## src/rtl/cpu_pkg.sv

```systemverilog
`default_nettype none
// ============================================================================
//  Module      : cpu_pkg
//  Description : Shared pipeline constants. Holds the stall-vector bit
//                positions, the stage action encoding and the action decode
//                used by the stage registers.
//  Revision    : 1.0  initial release
// ============================================================================
package cpu_pkg;

    // Bit positions inside the stage stall vector
    localparam int STALL_MEM = 4;
    localparam int STALL_WB  = 5;

    // Stage register action encoding
    localparam logic [1:0] ACT_LOAD   = 2'd0;
    localparam logic [1:0] ACT_HOLD   = 2'd1;
    localparam logic [1:0] ACT_BUBBLE = 2'd2;

    // Resolve the action for one edge. Flush wins over everything, then a
    // downstream stall freezes the stage, then an upstream-only stall forces
    // a bubble so the stalled instruction cannot commit twice.
    function automatic logic [1:0] decode_action(input logic flush,
                                                 input logic stall_up,
                                                 input logic stall_here);
        logic [1:0] act;
        act = ACT_LOAD;
        if (flush)           act = ACT_BUBBLE;
        else if (stall_here) act = ACT_HOLD;
        else if (stall_up)   act = ACT_BUBBLE;
        return act;
    endfunction

endpackage
`default_nettype wire

```

## src/rtl/pipe_field_reg.sv

```systemverilog
`default_nettype none
// ============================================================================
//  Module      : pipe_field_reg
//  Description : Width-parametrised enabled register with synchronous
//                active-low clear, used for pipeline data/address fields.
//  Revision    : 1.0  initial release
// ============================================================================
module pipe_field_reg #(
    parameter int W = 32
) (
    input  logic         clk,
    input  logic         reset_n,
    input  logic         en,
    input  logic [W-1:0] d,
    output logic [W-1:0] q
);

    logic [W-1:0] r_q;

    // Capture d when enabled; otherwise the field holds its value
    always_ff @(posedge clk) begin
        if (!reset_n) begin
            r_q <= '0;
        end else if (en) begin
            r_q <= d;
        end
    end

    assign q = r_q;

endmodule
`default_nettype wire

```

## src/rtl/mem_wb_pipe.sv

```systemverilog
`default_nettype none
// ============================================================================
//  Module      : mem_wb_pipe
//  Description : MEM->WB pipeline register carrying the GPR, HI/LO, LLbit and
//                CP0 write channels, with flush, bubble insertion, a valid
//                bit and a retired-instruction counter.
//  Revision    : 1.0  initial release
// ============================================================================
module mem_wb_pipe
    import cpu_pkg::*;
#(
    parameter int DATA_W  = 32,
    parameter int REG_AW  = 5,
    parameter int CP0_AW  = 5,
    parameter int STALL_W = 6,
    parameter int CNT_W   = 32
) (
    input  logic              clk,
    input  logic              reset_n,
    input  logic [STALL_W-1:0] stall,
    input  logic              flush,
    input  logic              cnt_clr,
    input  logic              mem_valid,
    input  logic              mem_we,
    input  logic [REG_AW-1:0] mem_waddr,
    input  logic [DATA_W-1:0] mem_wdata,
    input  logic              mem_whilo,
    input  logic [DATA_W-1:0] mem_hi,
    input  logic [DATA_W-1:0] mem_lo,
    input  logic              mem_LLbit_we,
    input  logic              mem_LLbit_value,
    input  logic              mem_cp0_reg_we,
    input  logic [CP0_AW-1:0] mem_cp0_reg_write_addr,
    input  logic [DATA_W-1:0] mem_cp0_reg_data,
    output logic              wb_valid,
    output logic              wb_we,
    output logic [REG_AW-1:0] wb_waddr,
    output logic [DATA_W-1:0] wb_wdata,
    output logic              wb_whilo,
    output logic [DATA_W-1:0] wb_hi,
    output logic [DATA_W-1:0] wb_lo,
    output logic              wb_LLbit_we,
    output logic              wb_LLbit_value,
    output logic              wb_cp0_reg_we,
    output logic [CP0_AW-1:0] wb_cp0_reg_write_addr,
    output logic [DATA_W-1:0] wb_cp0_reg_data,
    output logic [CNT_W-1:0]  wb_retire_cnt
);

    logic [1:0]       w_act;
    logic             w_load;
    logic             r_valid;
    logic             r_we;
    logic             r_whilo;
    logic             r_llbit_we;
    logic             r_cp0_we;
    logic [CNT_W-1:0] r_cnt;

    // Pick this edge's single action from flush and the two stall bits
    always_comb begin
        w_act  = decode_action(flush, stall[STALL_MEM], stall[STALL_WB]);
        w_load = (w_act == ACT_LOAD);
    end

    // Data/address fields only change on a load; bubbles leave them intact
    pipe_field_reg #(.W(REG_AW)) u_waddr (
        .clk(clk), .reset_n(reset_n), .en(w_load), .d(mem_waddr), .q(wb_waddr)
    );
    pipe_field_reg #(.W(DATA_W)) u_wdata (
        .clk(clk), .reset_n(reset_n), .en(w_load), .d(mem_wdata), .q(wb_wdata)
    );
    pipe_field_reg #(.W(DATA_W)) u_hi (
        .clk(clk), .reset_n(reset_n), .en(w_load), .d(mem_hi), .q(wb_hi)
    );
    pipe_field_reg #(.W(DATA_W)) u_lo (
        .clk(clk), .reset_n(reset_n), .en(w_load), .d(mem_lo), .q(wb_lo)
    );
    pipe_field_reg #(.W(1)) u_llbit_value (
        .clk(clk), .reset_n(reset_n), .en(w_load),
        .d(mem_LLbit_value), .q(wb_LLbit_value)
    );
    pipe_field_reg #(.W(CP0_AW)) u_cp0_addr (
        .clk(clk), .reset_n(reset_n), .en(w_load),
        .d(mem_cp0_reg_write_addr), .q(wb_cp0_reg_write_addr)
    );
    pipe_field_reg #(.W(DATA_W)) u_cp0_data (
        .clk(clk), .reset_n(reset_n), .en(w_load),
        .d(mem_cp0_reg_data), .q(wb_cp0_reg_data)
    );

    // Valid and write enables: cleared on bubble, gated by mem_valid on load
    always_ff @(posedge clk) begin
        if (!reset_n) begin
            r_valid    <= 1'b0;
            r_we       <= 1'b0;
            r_whilo    <= 1'b0;
            r_llbit_we <= 1'b0;
            r_cp0_we   <= 1'b0;
        end else if (w_act == ACT_BUBBLE) begin
            r_valid    <= 1'b0;
            r_we       <= 1'b0;
            r_whilo    <= 1'b0;
            r_llbit_we <= 1'b0;
            r_cp0_we   <= 1'b0;
        end else if (w_load) begin
            r_valid    <= mem_valid;
            r_we       <= mem_we         & mem_valid;
            r_whilo    <= mem_whilo      & mem_valid;
            r_llbit_we <= mem_LLbit_we   & mem_valid;
            r_cp0_we   <= mem_cp0_reg_we & mem_valid;
        end
    end

    // Retire counter: clear beats increment, counts valid loads, wraps freely
    always_ff @(posedge clk) begin
        if (!reset_n) begin
            r_cnt <= '0;
        end else if (cnt_clr) begin
            r_cnt <= '0;
        end else if (w_load && mem_valid) begin
            r_cnt <= r_cnt + {{(CNT_W-1){1'b0}}, 1'b1};
        end
    end

    assign wb_valid      = r_valid;
    assign wb_we         = r_we;
    assign wb_whilo      = r_whilo;
    assign wb_LLbit_we   = r_llbit_we;
    assign wb_cp0_reg_we = r_cp0_we;
    assign wb_retire_cnt = r_cnt;

endmodule
`default_nettype wire
```

## config.mk

```make
export PLATFORM = ihp-sg13g2
export DESIGN_NAME = mem_wb_pipe
export DESIGN_NICKNAME = d
export VERILOG_FILES = /design/src/rtl/cpu_pkg.sv /design/src/rtl/pipe_field_reg.sv /design/src/rtl/mem_wb_pipe.sv
export SDC_FILE = /design/constraint.sdc
export NUM_CORES = 1
export LEC_CHECK = 0
export ABC_CLOCK_PERIOD_IN_PS = 2000
export BUFFER_PORTS_ARGS = -buffer_cell sg13g2_buf_2
export CORE_AREA = 20 20 224 227
export CTS_BUF_LIST = sg13g2_buf_4
export CTS_CLUSTER_SIZE = 6
export DETAILED_ROUTE_END_ITERATION = 8
export DIE_AREA = 0 0 244 247
export PLACE_DENSITY = 0.7
export SYNTH_ARGS = -nofsm -noshare
export SYNTH_HDL_FRONTEND = slang
export SYNTH_SLANG_ARGS = --single-unit
```

## constraint.sdc

```tcl
create_clock -name clk -period 2 [get_ports clk]
set_clock_uncertainty 0.2 [all_clocks]
set_input_delay 0.2 -clock clk [delete_from_list [all_inputs] [get_ports clk]]
set_output_delay 0.2 -clock clk [all_outputs]
set_load 0.01 [all_outputs]
```

==> results of run 1 <==
-- timing repair --
item,CTS,global route
setup buffers,0,0
hold endpoints to repair,152,0
hold buffers,157,0
-- routing by layer --
metal | track usage (%) | vias to the layer above | share of wire [%]
Metal4 | 0.380 | 0 | 3.4
Metal5 | 0 | - | 0
Metal2 | 22.8 | 3169 | 58
Metal1 | - | 3623 | -
Metal3 | 11.7 | 159 | 39
-- cell usage after synthesis, types with 2 or more instances --
cell type,number
a21oi_1,15
o21ai_1,13
nand3b_1,2
xor2_1,13
buf_2,3
nor2_1,21
buf_1,40
and4_1,6
nand2_1,9
and2_1,144
inv_1,4
nand3_1,13
a21oi_2,3
xnor2_1,6
buf_8,3
or3_1,11
nand4_1,13
nand2b_1,7
mux2_1,139
dfrbpq_1,176
-- cell type report --
cell class	instances	area, sq um
timing repair buffer	546	6000
inverter	4	21.8
multi-input combinational	420	5260
clock buffer	49	711
clock inverter	16	87.1
fill	2194	19600
tie	176	1280
sequential	176	8620
-- power groups by stage --
stage	combinational (mW)	sequential [mW]	clock, mW
finish	0.680	4.89	1.83
global route	0.731	4.89	2.05
CTS	0.664	4.89	1.88
detailed placement	0.474	4.95	0
global placement	0.470	4.95	0
floorplan	0.232	4.97	0
-- worst max-delay path: stages --
cell,delay [ns]
buf_2,0.07
nor3_2,0.18
buf_2,0.22
buf_1,0.19
buf_1,0.14
nand3_1,0.09
dlygate4sd3_1,0.40
a21oi_1,0.07
dlygate4sd3_1,0.39
-- kinds of logic (layout without fill, tap and decap cells) --
kind of cell | count (synthesis) | count (layout) | synth area share [%]
AOI/OAI and AO/OA | 31 | 31 | 2.08
xor gates and xnor gates | 19 | 19 | 1.93
buffers and inverters | 51 | 615 | 2.97
DFF | 176 | 176 | 60.3
muxes | 139 | 139 | 17.6
other | 1 | 176 | 0.0507
and+or+nand+nor | 231 | 231 | 15.1
-- flip-flops by register name, indices dropped and copies added (netlist names) --
name             count
u_llbit_value.q      1
u_wdata.q           32
wb_cp0_reg_we        1
wb_LLbit_we          1
u_waddr.q            5
wb_we                1
wb_valid             1
u_lo.q              32
u_cp0_addr.q         5
wb_whilo             1
wb_retire_cnt       32
u_hi.q              32
u_cp0_data.q        32
-- worst paths after layout --
| path | depth (start not counted) | startpoint | endpoint | slack (ns) |
|---|---|---|---|---|
| min | 5 | flush | wb_retire_cnt[8] | 0.07 |
| max reg2reg | 6 | wb_retire_cnt[1] | wb_retire_cnt[26] | 0.33 |
| max | 9 | stall[4] | wb_cp0_reg_we | 0.14 |
| min reg2reg | 2 | wb_retire_cnt[31] | wb_retire_cnt[31] | 0.13 |
-- stage by stage --
| stage | std cells | worst slack [ns] | area [sq um] | hold WS, ns |
|---|---|---|---|---|
| 2_1_floorplan | 823 | 0.518 | 15600 | 0.101 |
| 3_3_place_gp | 1164 | 0.203 | 18600 | 0.0883 |
| 3_5_place_dp | 1165 | 0.191 | 18600 | 0.0935 |
| 4_1_cts | 1387 | 0.152 | 22000 | 0.0456 |
| 5_1_grt | 1387 | 0.0623 | 22000 | 0.0678 |
| 6_report | 1387 | 0.137 | 22000 | 0.0729 |
==> metrics.cfg, run 1 <==
[outcome]
status=complete, but fails checks
violations=max-fanout violations

[setup_path]
worstSetupEndpointType=flip-flop
crit_type=in -> reg
required_ns=2.08
critical_path_arrival_ns=1.95
critPathLaunchType=input pin
worstPathMaxFanout=8

[yosys]
yosys.area.top_type=dfrbpq_1
ys_seq_elements=176
synthCells=648
synth_top_area_share_pct=60.3
ys_top_cells_by_area=dfrbpq_1 (60%), mux2_1 (18%), and2_1 (9.1%)
yosys_most_used_dff=dfrbpq_1
synth.distinct_cells=27
synth_warnings=1
synth.avg_cell_area_sq_um=22.1
syn_area_sq_um=14300
ys_seq_area_share_pct=60.3

[power_and_ir_drop]
p_per_area_nw_per_um2=337
intPower_mw=6.20
p_sw_share_pct=16.2
p_leak_nw=1400
pwr-share-comb_pct=9.2
power_mw=7.40
clkPwrFrac_pct=24.7
p_seq_share_pct=66.1
ir_worst_vdd_v=0.00384
switchingPower_mw=1.20

[grt]
grt_max_degree=17
antenna_found_initial=0
grt_first_pass_wirelength_microns=57000
grt_overflow=0
grt.total_usage_pct=8.44
grt_pass1_vias=7334

[drt]
viasPerCell=5.01
ant_nets=0
drt_pass1_iterations=6
vias=6951
wl_metal2_microns=22600
dr_wl_metal4_microns=1340
wl_metal3_microns=15200
drc=0
drt_iter0_markers=360
wl_per_cell_microns=28.2
routed_wl_microns=39100

[place]
port_buffers=325
gp_congestion=0.527
dp_hpwl_microns=27600

[sta]
period_minus_slack_ns=1.86
slew_headroom_pct=85.1
fin_setup_tns_ns=0
rsz0062_at_grt=false
slew_violations=0
hold_viol=0
worst_pin_slew_ns=0.374
period_share_pct=93.2
clock.fmax_mhz=537
finalSetupViolCount=0
drv_fanout=1

[finish]
diodes=0
most-common-layout-cells=buf_2 (336), dfrbpq_1 (176), tiehi (176), dlygate4sd3_1 (157), and2_1 (144)
layout_commonest_cell=buf_2
drive_gt1_share_pct=28.0
syn_to_final_growth_pct=53.5
layout.nets=1527
fin_util_pct=52.9

[min_path]
worstHoldPathType=in -> reg

[clock_tree]
cts_tree=done
cts_resized=0
cts.sinks=176
clockRootBuffer=buf_4
clock_latency_ns=0.39
clkTransAtPathRegs_ns=0.05
cts_max_level=5
clockBufferDepth=3
cts-buffers-inserted=49

[die]
boundaryPins=330
die_area_sq_um=60300
initial_core_util_pct=34.4
die_w_microns=244
core_sq_um=41500
die_y_microns=247
tap_cells=0
rows=54

[run]
drv_cap=0

Note: power is estimated with default switching activity, not from simulation.
==> run 2, diff against run 1 <==
--- a/config.mk
+++ b/config.mk
@@ -7,12 +7,12 @@
 export LEC_CHECK = 0
 export ABC_CLOCK_PERIOD_IN_PS = 2000
 export BUFFER_PORTS_ARGS = -buffer_cell sg13g2_buf_2
-export CORE_AREA = 20 20 224 227
+export CORE_AREA = 20 20 189 192
 export CTS_BUF_LIST = sg13g2_buf_4
 export CTS_CLUSTER_SIZE = 6
 export DETAILED_ROUTE_END_ITERATION = 8
-export DIE_AREA = 0 0 244 247
-export PLACE_DENSITY = 0.7
+export DIE_AREA = 0 0 209 212
+export PLACE_DENSITY = 0.92
 export SYNTH_ARGS = -nofsm -noshare
 export SYNTH_HDL_FRONTEND = slang
 export SYNTH_SLANG_ARGS = --single-unit
==> constraint.sdc (replaced) <==
create_clock -name clk -period 2 [get_ports clk]
set_clock_uncertainty 0.2 [all_clocks]
set_input_delay 0.2 -clock clk [delete_from_list [all_inputs] [get_ports clk]]
set_output_delay 0.2 -clock clk [all_outputs]
set_load 0.05 [all_outputs]
==> run 2 against run 1 <==
The run still ends with max-fanout violations unresolved. Maximum frequency increased by 5.5%. Flip-flop and latch count unchanged. Via count increased by 9.3%. Critical path depth decreased by 1. Cell count increased by 0.22%. Critical path type unchanged. Largest power group unchanged. Highest routed layer unchanged.
==> metrics.cfg, run 2 (same netlist as run 1, synthesis figures left out) <==
[outcome]
status=complete, but fails checks
violations=max-fanout violations

[drt]
drc=0  ; unchanged
viasPerCell=5.47  ; +9.1%
maxUsedRoutingLayer=Metal4
dr_wl_metal4_microns=2890  ; +120%
drt_pass1_iterations=4  ; -2
wl_metal2_microns=25100  ; +11%
ant_nets=0  ; unchanged
wl_metal3_microns=17700  ; +16%
vias=7600  ; +9.3%
drt_iter0_markers=456  ; +27%
wl_per_cell_microns=32.9  ; +17%
routed_wl_microns=45700  ; +17%

[die]
die_area_sq_um=44300  ; -26%
die_y_microns=212  ; -14%
rows=44  ; -19%
core_sq_um=28000  ; -33%
initial_core_util_pct=51.1  ; +17 points
die_w_microns=209  ; -14%
tap_cells=0  ; unchanged
boundaryPins=330  ; unchanged

[min_path]
worstHoldPathType=in -> reg
holdPathStages=6  ; +1
hold_start=flush
hold-path-endpoint=wb_retire_cnt[5]

[setup_path]
worstSetupEndpointType=flip-flop
critPathLaunchType=input pin
worstPathMaxFanout=8  ; unchanged
critical_path_arrival_ns=1.85  ; -0.10 ns
reg2regPathDepth=5  ; -1
r2r_slack_ns=0.27  ; -0.06 ns
required_ns=2.09  ; about the same
crit_start=stall[4]
timing.rr.start=wb_retire_cnt[0]
crit_type=in -> reg
r2r-end=wb_retire_cnt[30]

[power_and_ir_drop]
switchingPower_mw=1.41  ; +18%
pwr-share-comb_pct=11.1  ; +1.9 points
p_leak_nw=583  ; -58%
ir_worst_vdd_v=0.0191  ; +400%
p_per_area_nw_per_um2=346  ; +2.8%
p_seq_share_pct=64.2  ; -1.9 points
p_sw_share_pct=18.6  ; +2.4 points
clkPwrFrac_pct=24.6  ; about the same
intPower_mw=6.20  ; about the same

[sta]
period_share_pct=88.3  ; -4.9 points
worst_pin_slew_ns=0.428  ; +0.0536 ns
finalSetupViolCount=0  ; unchanged
rsz0062_at_grt=false
hold_viol=0  ; unchanged
slew_violations=0  ; unchanged
clock.fmax_mhz=566  ; +5.5%
fin_setup_tns_ns=0  ; unchanged
drv_fanout=1  ; unchanged
slew_headroom_pct=82.9  ; -2.1 points
period_minus_slack_ns=1.77  ; -0.0974 ns

[clock_tree]
cts_max_level=5  ; unchanged
clkTransAtPathRegs_ns=0.05  ; about the same
cts_tree=done
cts.sinks=176  ; unchanged
clockRootBuffer=buf_4
cts_resized=0  ; unchanged
clock_latency_ns=0.41  ; +0.02 ns
cts-buffers-inserted=49  ; unchanged
clockBufferDepth=3  ; unchanged

[grt]
grt_overflow=0  ; unchanged
grt_first_pass_wirelength_microns=65600  ; +15%
grt.total_usage_pct=13.5  ; +5.1 points
grt_max_degree=17  ; unchanged
grt_pass1_vias=7801  ; +6.4%
antenna_found_initial=0  ; unchanged

[finish]
stdcell_count=1390  ; +0.22%
layout.nets=1530  ; +0.20%
layout_commonest_cell=buf_2
drive_gt1_share_pct=27.6  ; -0.49 points
diodes=0  ; unchanged
most-common-layout-cells=buf_2 (330), dfrbpq_1 (176), tiehi (176), dlygate4sd3_1 (160), and2_1 (144)
syn_to_final_growth_pct=53.8

[place]
dp.cells=1165  ; unchanged
gp_congestion=0.642  ; +22%
port_buffers=325  ; unchanged
dp_hpwl_microns=27900  ; +1.2%

[run]
drv_cap=0  ; unchanged

## run 2: changes by cell type in the layout (fill, tap and decap cells not counted), sizes merged
cell / previous run / this run
dlygate4sd3: 157 / 160
## run 2: worst max-delay path by stage
| stage | slack, ns | endpoint | cells after the start |
|---|---|---|---|
| after floorplan | 0.36 | wb_retire_cnt[25] | 8 |
| after global placement | 0.22 | u_lo.q[24] | 7 |
| after detailed placement | 0.17 | u_lo.q[0] | 7 |
| after CTS | 0.27 | u_lo.q[5] | 8 |
| after global routing | 0.17 | wb_retire_cnt[30] | 5 |
| final | 0.23 | u_lo.q[5] | 8 |
## run 2: layer usage
| layer | global-route usage (%) | vias to the layer above |
|---|---|---|
| Metal2 | 36.5 | 3666 |
| Metal5 | 0 | - |
| Metal4 | 1.79 | 0 |
| Metal3 | 18.2 | 314 |
| Metal1 | - | 3620 |
## run 2: area by class of cell
class                      count  area (sq um)
clock inverter                16          87.1
tie                          176          1280
timing repair buffer         549          6030
inverter                       4          21.8
clock buffer                  49           711
multi-input combinational    420          5260
fill                         977          6010
sequential                   176          8620
## run 2: metrics by stage
stage          power, mW  util, %  hold WS, ns  cell area [sq um]  setup WS, ns
6_report            7.62     78.5        0.139              22000         0.234
5_1_grt             7.82     78.5        0.133              22000         0.174
3_3_place_gp        5.54     66.4       0.0900              18600         0.217
4_1_cts             7.52     78.5   0.00000805              22000         0.270
3_5_place_dp        5.56     66.4       0.0978              18600         0.170
2_1_floorplan       5.33        -        0.116              15600         0.360
## run 2: critical path, stage by stage
cell and delay [ns]:
buf_2 0.07, nor3_2 0.18, buf_2 0.22, buf_1 0.24
buf_1 0.29, mux2_1 0.22, and2_1 0.08, dlygate4sd3_1 0.37
## run 2: repair_timing
item	CTS	global route
hold endpoints to repair	150	3
setup buffers	0	0
hold buffers	159	1
## run 2: power by group through the flow
stage | logic, mW | registers (mW) | clock network (mW)
finish | 0.846 | 4.89 | 1.88
CTS | 0.798 | 4.89 | 1.83
floorplan | 0.232 | 5.09 | 0
detailed placement | 0.605 | 4.95 | 0
global placement | 0.594 | 4.95 | 0
global route | 0.890 | 4.89 | 2.04
==> run 3, diff against run 2 <==
--- a/config.mk
+++ b/config.mk
@@ -5,14 +5,14 @@
 export SDC_FILE = /design/constraint.sdc
 export NUM_CORES = 1
 export LEC_CHECK = 0
-export ABC_CLOCK_PERIOD_IN_PS = 2000
+export ABC_CLOCK_PERIOD_IN_PS = 2100
 export BUFFER_PORTS_ARGS = -buffer_cell sg13g2_buf_2
-export CORE_AREA = 20 20 189 192
+export CORE_AREA = 20 20 183 186
 export CTS_BUF_LIST = sg13g2_buf_4
 export CTS_CLUSTER_SIZE = 6
 export DETAILED_ROUTE_END_ITERATION = 8
-export DIE_AREA = 0 0 209 212
-export PLACE_DENSITY = 0.92
+export DIE_AREA = 0 0 203 206
+export PLACE_DENSITY_LB_ADDON = 0.25
 export SYNTH_ARGS = -nofsm -noshare
 export SYNTH_HDL_FRONTEND = slang
 export SYNTH_SLANG_ARGS = --single-unit
==> constraint.sdc (replaced) <==
create_clock -name clk -period 2.1 [get_ports clk]
set_clock_uncertainty 0.2 [all_clocks]
set_input_delay 0.21 -clock clk [delete_from_list [all_inputs] [get_ports clk]]
set_output_delay 0.21 -clock clk [all_outputs]
set_load 0.05 [all_outputs]
==> run 3 against run 2 <==
The run still ends with max-fanout violations unresolved. Setup slack gained 0.0053 ns. Non-clock buffer count grew 8. Power shrank 5.0%. Critical path type unchanged. Sequential power shrank 4.7%. Utilization grew 5.4 points. Die area shrank 5.6%. Sequential share of layout area shrank 0.32 points. Hold slack lost 0.10 ns. Flip-flop and latch count is the same. Register-to-register slack gained 0.09 ns. Global-route usage is essentially flat.
==> metrics.cfg, run 3 (same netlist as run 1, synthesis figures left out) <==
[outcome]
status=complete, but fails checks
violations=max-fanout violations

[clock_tree]
cts_tree=done
cts_max_level=5  ; unchanged
clkTransAtPathRegs_ns=0.05  ; about the same
clockBufferDepth=3  ; unchanged
cts.sinks=176  ; unchanged
postCtsSetupBuffers=0  ; unchanged
cts-buffers-inserted=49  ; unchanged
cts_resized=0  ; unchanged
clock_latency_ns=0.40  ; about the same
clockRootBuffer=buf_4

[grt]
grt_pass1_vias=7659  ; -1.8%
grt_max_degree=17  ; unchanged
grt_overflow=0  ; unchanged
grt_first_pass_wirelength_microns=62500  ; -4.8%
grt.total_usage_pct=13.5  ; about the same
antenna_found_initial=0  ; unchanged

[finish]
regArea_sq_um=8620  ; unchanged
fillers=806  ; -18%
layout_commonest_cell=buf_2
most-common-layout-cells=buf_2 (328), dfrbpq_1 (176), tiehi (176), dlygate4sd3_1 (174), and2_1 (144)
syn_to_final_growth_pct=55.1
diodes=0  ; unchanged
stdcell_count=1398  ; +0.58%
drive_gt1_share_pct=27.3  ; -0.30 points
layout.nets=1538  ; +0.52%
multi_input_area_sq_um=5260  ; unchanged

[sta]
hold_viol=0  ; unchanged
setup_slack_ns=0.239  ; +0.00529 ns
fin_hold_ws_ns=0.0347  ; -0.104 ns
clock.fmax_mhz=537
fin_setup_tns_ns=0  ; unchanged
period_share_pct=88.6
finalSetupViolCount=0  ; unchanged
period_minus_slack_ns=1.86
drv_fanout=1  ; unchanged
slew_headroom_pct=85.3  ; +2.3 points
slew_violations=0  ; unchanged
worst_pin_slew_ns=0.369  ; -0.0585 ns
rsz0062_at_grt=false

[power_and_ir_drop]
p_per_area_nw_per_um2=326  ; -5.7%
p_leak_nw=484  ; -17%
ir_worst_vdd_v=0.00384  ; -80%

[place]
dp_slack_ns=0.326  ; +0.156 ns
gp_congestion=0.594  ; -7.5%
port_buffers=325  ; unchanged
dp.cells=1159  ; -0.52%
dp_hpwl_microns=26400  ; -5.4%

[die]
core_sq_um=26400  ; -5.6%
boundaryPins=330  ; unchanged
die_area_sq_um=41800  ; -5.6%
tap_cells=0  ; unchanged
rows=43  ; -2.3%
die_w_microns=203  ; -2.9%
initial_core_util_pct=54.1  ; +3.0 points
die_y_microns=206  ; -2.8%

[drt]
vias=7557  ; -0.57%
drt_iter0_markers=465  ; +2.0%
wl_per_cell_microns=31.0  ; -5.8%
drc=0  ; unchanged
drt_pass1_iterations=5  ; +1
viasPerCell=5.41  ; -1.1%
ant_nets=0  ; unchanged
routed_wl_microns=43300  ; -5.3%

[setup_path]
worstSetupEndpointType=flip-flop
crit_start=stall[4]
required_ns=2.18  ; +0.09 ns
critPathLaunchType=input pin
worstPathMaxFanout=7  ; -1
critical_path_arrival_ns=1.94  ; +0.09 ns
timing.rr.start=wb_retire_cnt[0]
crit_type=in -> reg

[min_path]
worstHoldPathType=in -> reg
hold_start=flush

[run]
drv_cap=0  ; unchanged

## run 3: changes by cell type in the layout (fill, tap and decap cells not counted)
cell	previous run	this run
buf_1	59	55
buf_2	330	328
dlygate4sd3_1	160	174
## run 3: layout make-up
type | instances | area share [%]
Clock inverter | 16 | 0.392
Sequential cell | 176 | 38.9
Inverter | 4 | 0.0981
Multi-Input combinational cell | 420 | 23.7
Timing Repair Buffer | 557 | 28.0
Tie cell | 176 | 5.76
Clock buffer | 49 | 3.20
## run 3: where the power goes
group          internal (mW)  switching [mW]  total [mW]
clock                  0.878           0.894        1.77
sequential              4.63          0.0335        4.66
combinational          0.409           0.396       0.806
## run 3: timing repair
action                                  4_1_cts  5_1_grt
hold endpoints to repair                    153        0
hold buffers                                174        0
endpoints found under the setup margin        0        0
## run 3: layer usage
| metal | wire length (microns) | track usage (%) | vias up |
|---|---|---|---|
| Metal2 | 24500 | 37.9 | 3597 |
| Metal4 | 2490 | 0.865 | 2 |
| Metal3 | 16300 | 17.9 | 310 |
| Metal5 | 3 | 0 | - |
| Metal1 | - | - | 3648 |
## run 3: worst max-delay path, cell delays in order
cell,delay [ns]
buf_2,0.07
nor3_2,0.18
buf_2,0.17
buf_1,0.14
buf_1,0.17
nand3_1,0.11
dlygate4sd3_1,0.41
a21oi_1,0.08
dlygate4sd3_1,0.39
## run 3: per-stage QoR
step | utilization, % | cell area, sq um | power (mW)
floorplan | - | 15600 | 5.07
global placement | 70.1 | 18600 | 5.28
detailed placement | 70.1 | 18600 | 5.28
CTS | 83.9 | 22200 | 7.16
global route | 83.9 | 22200 | 7.44
finish | 83.9 | 22200 | 7.24
## run 3: worst paths after layout
| kind | endpoint | slack [ns] | cells after the start |
|---|---|---|---|
| min | wb_retire_cnt[4] | 0.03 | 5 |
| max reg2reg | wb_retire_cnt[20] | 0.36 | 6 |
| min reg2reg | wb_retire_cnt[31] | 0.13 | 2 |
| max | wb_whilo | 0.24 | 9 |
